<file path="config.mk">
export PLATFORM = ihp-sg13g2
export DESIGN_NAME = tour_cmd_seq
export DESIGN_NICKNAME = d
export VERILOG_FILES = /design/src/rtl/tour_cmd_seq.sv
export SDC_FILE = /design/constraint.sdc
export NUM_CORES = 1
export LEC_CHECK = 0
export BUFFER_PORTS_ARGS = -buffer_cell sg13g2_buf_4
export CAP_MARGIN = 0
export CORE_AREA = 18 18 81 84
export CTS_CLUSTER_SIZE = 4
export DETAILED_ROUTE_END_ITERATION = 6
export DIE_AREA = 0 0 99 102
export PLACE_DENSITY = 0.83
export SLEW_MARGIN = 25
export SYNTH_ARGS = -nofsm -noshare
export SYNTH_HDL_FRONTEND = slang
export SYNTH_SLANG_ARGS = --single-unit
</file>
<file path="constraint.sdc">
create_clock -name clk -period 1.4 [get_ports clk]
set_input_delay 0.28 -clock clk [delete_from_list [all_inputs] [get_ports clk]]
set_output_delay 0.28 -clock clk [all_outputs]
set_load 0.1 [all_outputs]
</file>
<file path="src/rtl/tour_cmd_seq.sv">
// Knight tour command sequencer: walks the stored tour of one-hot moves, issuing a
// vertical then a horizontal cmd_proc command per move, muxed against UART commands.
module tour_cmd_seq #(
  parameter int          NUM_MOVES  = 24,
  parameter int          IDX_W      = 5,
  parameter logic [7:0]  RESP_DONE  = 8'hA5,
  parameter logic [7:0]  RESP_PROG  = 8'h5A,
  parameter bit          FANFARE_EN = 1'b1,
  parameter logic [3:0]  ABORT_OP   = 4'hF
) (
  input  logic             clk,
  input  logic             rst_n,
  input  logic             start_tour,
  input  logic [7:0]       move,
  output logic [IDX_W-1:0] mv_indx,
  input  logic [15:0]      cmd_UART,
  input  logic             cmd_rdy_UART,
  output logic [15:0]      cmd,
  output logic             cmd_rdy,
  input  logic             clr_cmd_rdy,
  input  logic             send_resp,
  output logic [7:0]       resp,
  output logic             tour_busy,
  output logic [2:0]       state_dbg
);

  // Handshake: cmd is valid while cmd_rdy is high; the consumer pulses clr_cmd_rdy
  // to take it, and later pulses send_resp once the command has been executed.
  typedef enum logic [2:0] {
    IDLE   = 3'd0,
    VERT   = 3'd1,
    WAIT_V = 3'd2,
    HORZ   = 3'd3,
    WAIT_H = 3'd4
  } state_t;

  state_t           state, state_nxt;
  logic [IDX_W-1:0] idx_nxt;
  logic             flag, flag_nxt;
  logic             abort, last_move;
  logic             v_south, h_west;
  logic [3:0]       v_sq, h_sq;
  logic [15:0]      vert_cmd, horz_cmd;

  assign abort     = cmd_rdy_UART && (cmd_UART[15:12] == ABORT_OP);
  assign last_move = (mv_indx == IDX_W'(NUM_MOVES - 1));

  // Lowest set bit of move wins; an empty move decodes to zero squares heading N/E.
  always_comb begin
    v_south = 1'b0;
    v_sq    = 4'd0;
    h_west  = 1'b0;
    h_sq    = 4'd0;
    if (move[0]) begin
      h_sq = 4'd1; v_sq = 4'd2;
    end else if (move[1]) begin
      h_west = 1'b1; h_sq = 4'd1; v_sq = 4'd2;
    end else if (move[2]) begin
      h_west = 1'b1; h_sq = 4'd2; v_sq = 4'd1;
    end else if (move[3]) begin
      h_west = 1'b1; h_sq = 4'd2; v_south = 1'b1; v_sq = 4'd1;
    end else if (move[4]) begin
      h_west = 1'b1; h_sq = 4'd1; v_south = 1'b1; v_sq = 4'd2;
    end else if (move[5]) begin
      h_sq = 4'd1; v_south = 1'b1; v_sq = 4'd2;
    end else if (move[6]) begin
      h_sq = 4'd2; v_south = 1'b1; v_sq = 4'd1;
    end else if (move[7]) begin
      h_sq = 4'd2; v_sq = 4'd1;
    end
  end

  assign vert_cmd = {4'h2, (v_south ? 8'h7F : 8'h00), v_sq};
  assign horz_cmd = {(FANFARE_EN ? 4'h3 : 4'h2), (h_west ? 8'h3F : 8'hBF), h_sq};

  always_ff @(posedge clk or negedge rst_n) begin
    if (!rst_n) begin
      state   <= IDLE;
      mv_indx <= '0;
      flag    <= 1'b0;
    end else begin
      state   <= state_nxt;
      mv_indx <= idx_nxt;
      flag    <= flag_nxt;
    end
  end

  always_comb begin
    state_nxt = state;
    idx_nxt   = mv_indx;
    flag_nxt  = flag;
    if (state != IDLE && abort) begin
      // Abort wins over any handshake arriving in the same cycle.
      state_nxt = IDLE;
      idx_nxt   = '0;
      flag_nxt  = 1'b0;
    end else begin
      case (state)
        IDLE: if (start_tour) begin
          state_nxt = VERT;
          idx_nxt   = '0;
          flag_nxt  = 1'b1;
        end
        VERT: if (clr_cmd_rdy) begin
          state_nxt = WAIT_V;
          flag_nxt  = 1'b0;
        end
        WAIT_V: if (send_resp) begin
          state_nxt = HORZ;
          flag_nxt  = 1'b1;
        end
        HORZ: if (clr_cmd_rdy) begin
          state_nxt = WAIT_H;
          flag_nxt  = 1'b0;
        end
        WAIT_H: if (send_resp) begin
          if (last_move) begin
            state_nxt = IDLE;
            idx_nxt   = '0;
          end else begin
            state_nxt = VERT;
            idx_nxt   = mv_indx + IDX_W'(1);
            flag_nxt  = 1'b1;
          end
        end
        default: begin
          state_nxt = IDLE;
          idx_nxt   = '0;
          flag_nxt  = 1'b0;
        end
      endcase
    end
  end

  always_comb begin
    cmd     = vert_cmd;
    cmd_rdy = flag;
    if (state == IDLE) begin
      cmd     = cmd_UART;
      cmd_rdy = cmd_rdy_UART;
    end else if (state == HORZ || state == WAIT_H) begin
      cmd = horz_cmd;
    end
  end

  assign resp      = (state == IDLE || (state == WAIT_H && last_move)) ? RESP_DONE : RESP_PROG;
  assign tour_busy = (state != IDLE);
  assign state_dbg = state;

endmodule

</file>
==> impl_metrics.ini <==
[clock_tree]
cts-hold-fix-buffers = 0
numCtsBuffers = 3
path_clk_slew_ns = 0.05
tritoncts = built
htreeDepth = 1
cts_buffer_depth = 2
cts-root-buf = buf_2
insertion_delay_ns = 0.17
cts_sinks = 9

[drt]
vias_per_cell = 5.761
dr.pass1.iters = 4
postRouteAntennaNets = 0
drt_iter0_drc = 53
drc = 0
wl_metal4_um = 198
wl_per_cell_um = 26.89
dr_wl_metal3_mm = 2.515
wl_metal2_mm = 2.690
via_count = 1158
wirelength_mm = 5.404

[global_routing]
grt_pass1_wl_mm = 8.337
grt_max_degree = 9
antenna_found_initial = 0
grt_pass1_vias = 1218
overflow = 0
grt_usage_pct = 7.666

[logic_synthesis]
ys_ff_latch = 9
synth_nets = 157
synthTopCellsByCount = a21o_1, o21ai_1, dfrbpq_1
yosysMostFrequentCell = a21o_1
synth_area_leaders = dfrbpq_1, a21o_1, o21ai_1
synth.avg_cell_area_um2 = 12.52
syn_area_um2 = 1589
yosys.area.top_type = dfrbpq_1
synth_ff_type = dfrbpq_1
netlist_instances = 127
ys_warn_count = 1
synthDominantCellAreaShare_pct = 27.74
synth-seq-area-share_pct = 27.74
synth.distinct_cells = 30

[floorplanning]
rows = 17
initial_core_util_pct = 39.64
ios = 64
tap-cell-count = 0
die_w_um = 99
die_h_um = 102
die_area_um2 = 10100
core_um2 = 4010

[setup_path]
worst-setup-path-type = flip-flop to primary output
critPathBufInv = 2
cp.required_ns = 1.12
crit_family = simple AND/OR/NAND/NOR gates
worstSetupPathDepth = 6
crit_top_cell = buf_4
reg2reg_from = state_dbg[0]
r2r-end = mv_indx[4]
cp_data_arrival_time_ns = 1.11
crit_chain = or2_1, nor2_2, buf_4, nor3_1, a21o_2, buf_4
r2r_slack_ns = 0.15
worst_setup_path_end_kind = primary output
cp-start-kind = flip-flop
cp_slowest_cell = dfrbpq_2
critPathMaxStageDelay_ns = 0.20
worst_r2r_path_depth = 6
cp_max_fo = 6

[timing]
rsz0062_at_grt = true
hold_viol = 0
max-slew-margin-rel_pct = 91.93
worst_pin_slew_ns = 0.2024
clock.fmax_mhz = 718.0
fin_crit_sh_pct = 99.48
final-max-slew-violation-count = 0
fin_worst_skew_ns = 0.007395
period_needed_ns = 1.393
drv_fanout = 0
finalSetupViolCount = 0

[final_layout]
syn_to_final_growth_pct = 78.31
layout.nets = 232
instances_no_fill = 201
drive_gt1_share_pct = 51.74
seqCellArea_um2 = 455.4
multiInputGateArea_um2 = 1051
fillCellCount = 190
antennaDiodeCount = 0
finish.utilization_pct = 70.68

[power_and_ir_drop]
peakVddDrop_mv = 23.56
p_leak_nw = 104.8
total_power_mw = 4.573
cellPowerDensity_nw_per_um2 = 1614

[placement]
io_buffer_count = 63
hpwlAfterDp_mm = 4.421
gp_congestion = 0.5861
dp.cells = 188

[run_status]
status = finished, final reports clean

[min_path]
min_path_type = input port to asynchronous set/reset pin

[job]
cap_violations = 0
==> area by class of cell <==
class / instances / area share [%]
timing repair buffer: 81 / 43.02
multi-input combinational: 98 / 37.07
sequential: 9 / 16.07
inverter: 9 / 2.689
clock buffer: 3 / 0.9603
clock inverter: 1 / 0.1921
==> power breakdown <==
group | total (mW) | internal (mW) | switching, mW
Clock | 0.104 | 0.0448 | 0.0594
Combinational | 3.96 | 1.34 | 2.62
Sequential | 0.509 | 0.464 | 0.0459
Total | 4.57 | 1.85 | 2.72
==> worst max-delay path by stage <==
stage,from,to
after floorplan,mv_indx[4],resp[3]
after global routing,state_dbg[0],cmd[10]
after global placement,move[3],cmd[6]
final,state_dbg[0],cmd[10]
after CTS,state_dbg[0],cmd[7]
after detailed placement,move[3],cmd[7]
==> cell usage in the layout (no fill, tap or decap), types with 5 or more instances in the layout <==
cell	count
a21o_1	6
a21o_2	7
a21oi_1	5
buf_1	13
buf_2	5
buf_4	52
buf_8	13
dfrbpq_2	8
inv_1	7
nand2_1	7
nor2_1	7
nor3_1	6
o21ai_1	12
==> kinds of logic (layout without fill, tap and decap cells) <==
logic type | after synthesis | in the layout | share of synthesized area (%)
multiplexers | 3 | 3 | 3.539
buffers and inverters | 20 | 94 | 9.704
AND/OR/NAND/NOR | 58 | 58 | 34.25
XOR/XNOR | 1 | 1 | 0.9133
AO/OA/AOI/OAI | 36 | 36 | 23.85
flip-flops | 9 | 9 | 27.74
==> repair_timing <==
item / in CTS / in global routing
setup buffers: 8 / 2
pin swaps: 5 / 3
endpoints found under the hold margin: 0 / 0
resized for setup: 9 / 14
setup endpoints to repair: 14 / 21
==> flip-flops by register name, summed over array words and instances (netlist names) <==
name and count:
flag 1, mv_indx 5, state_dbg 3
==> routing by layer <==
metal | global-route usage [%] | share of wire [%]
Metal2 | 19.28 | 50
Metal3 | 11.82 | 47
Metal4 | 0.3291 | 3.7
Metal5 | 0 | 0
==> metrics by stage <==
stage	hold slack, ns	area [um2]	TNS (ns)	worst slack [ns]
CTS	0.2984	2707	-0.004384	-0.004384
finish	0.3017	2834	0	0.007232
floorplan	0.2989	1820	-4.427	-0.5013
global placement	0.3175	2542	0	0.02586
global route	0.2845	2834	-0.9017	-0.07777
detailed placement	0.3198	2542	-0.3477	-0.06630
Note: power is estimated with default switching activity, not from simulation.
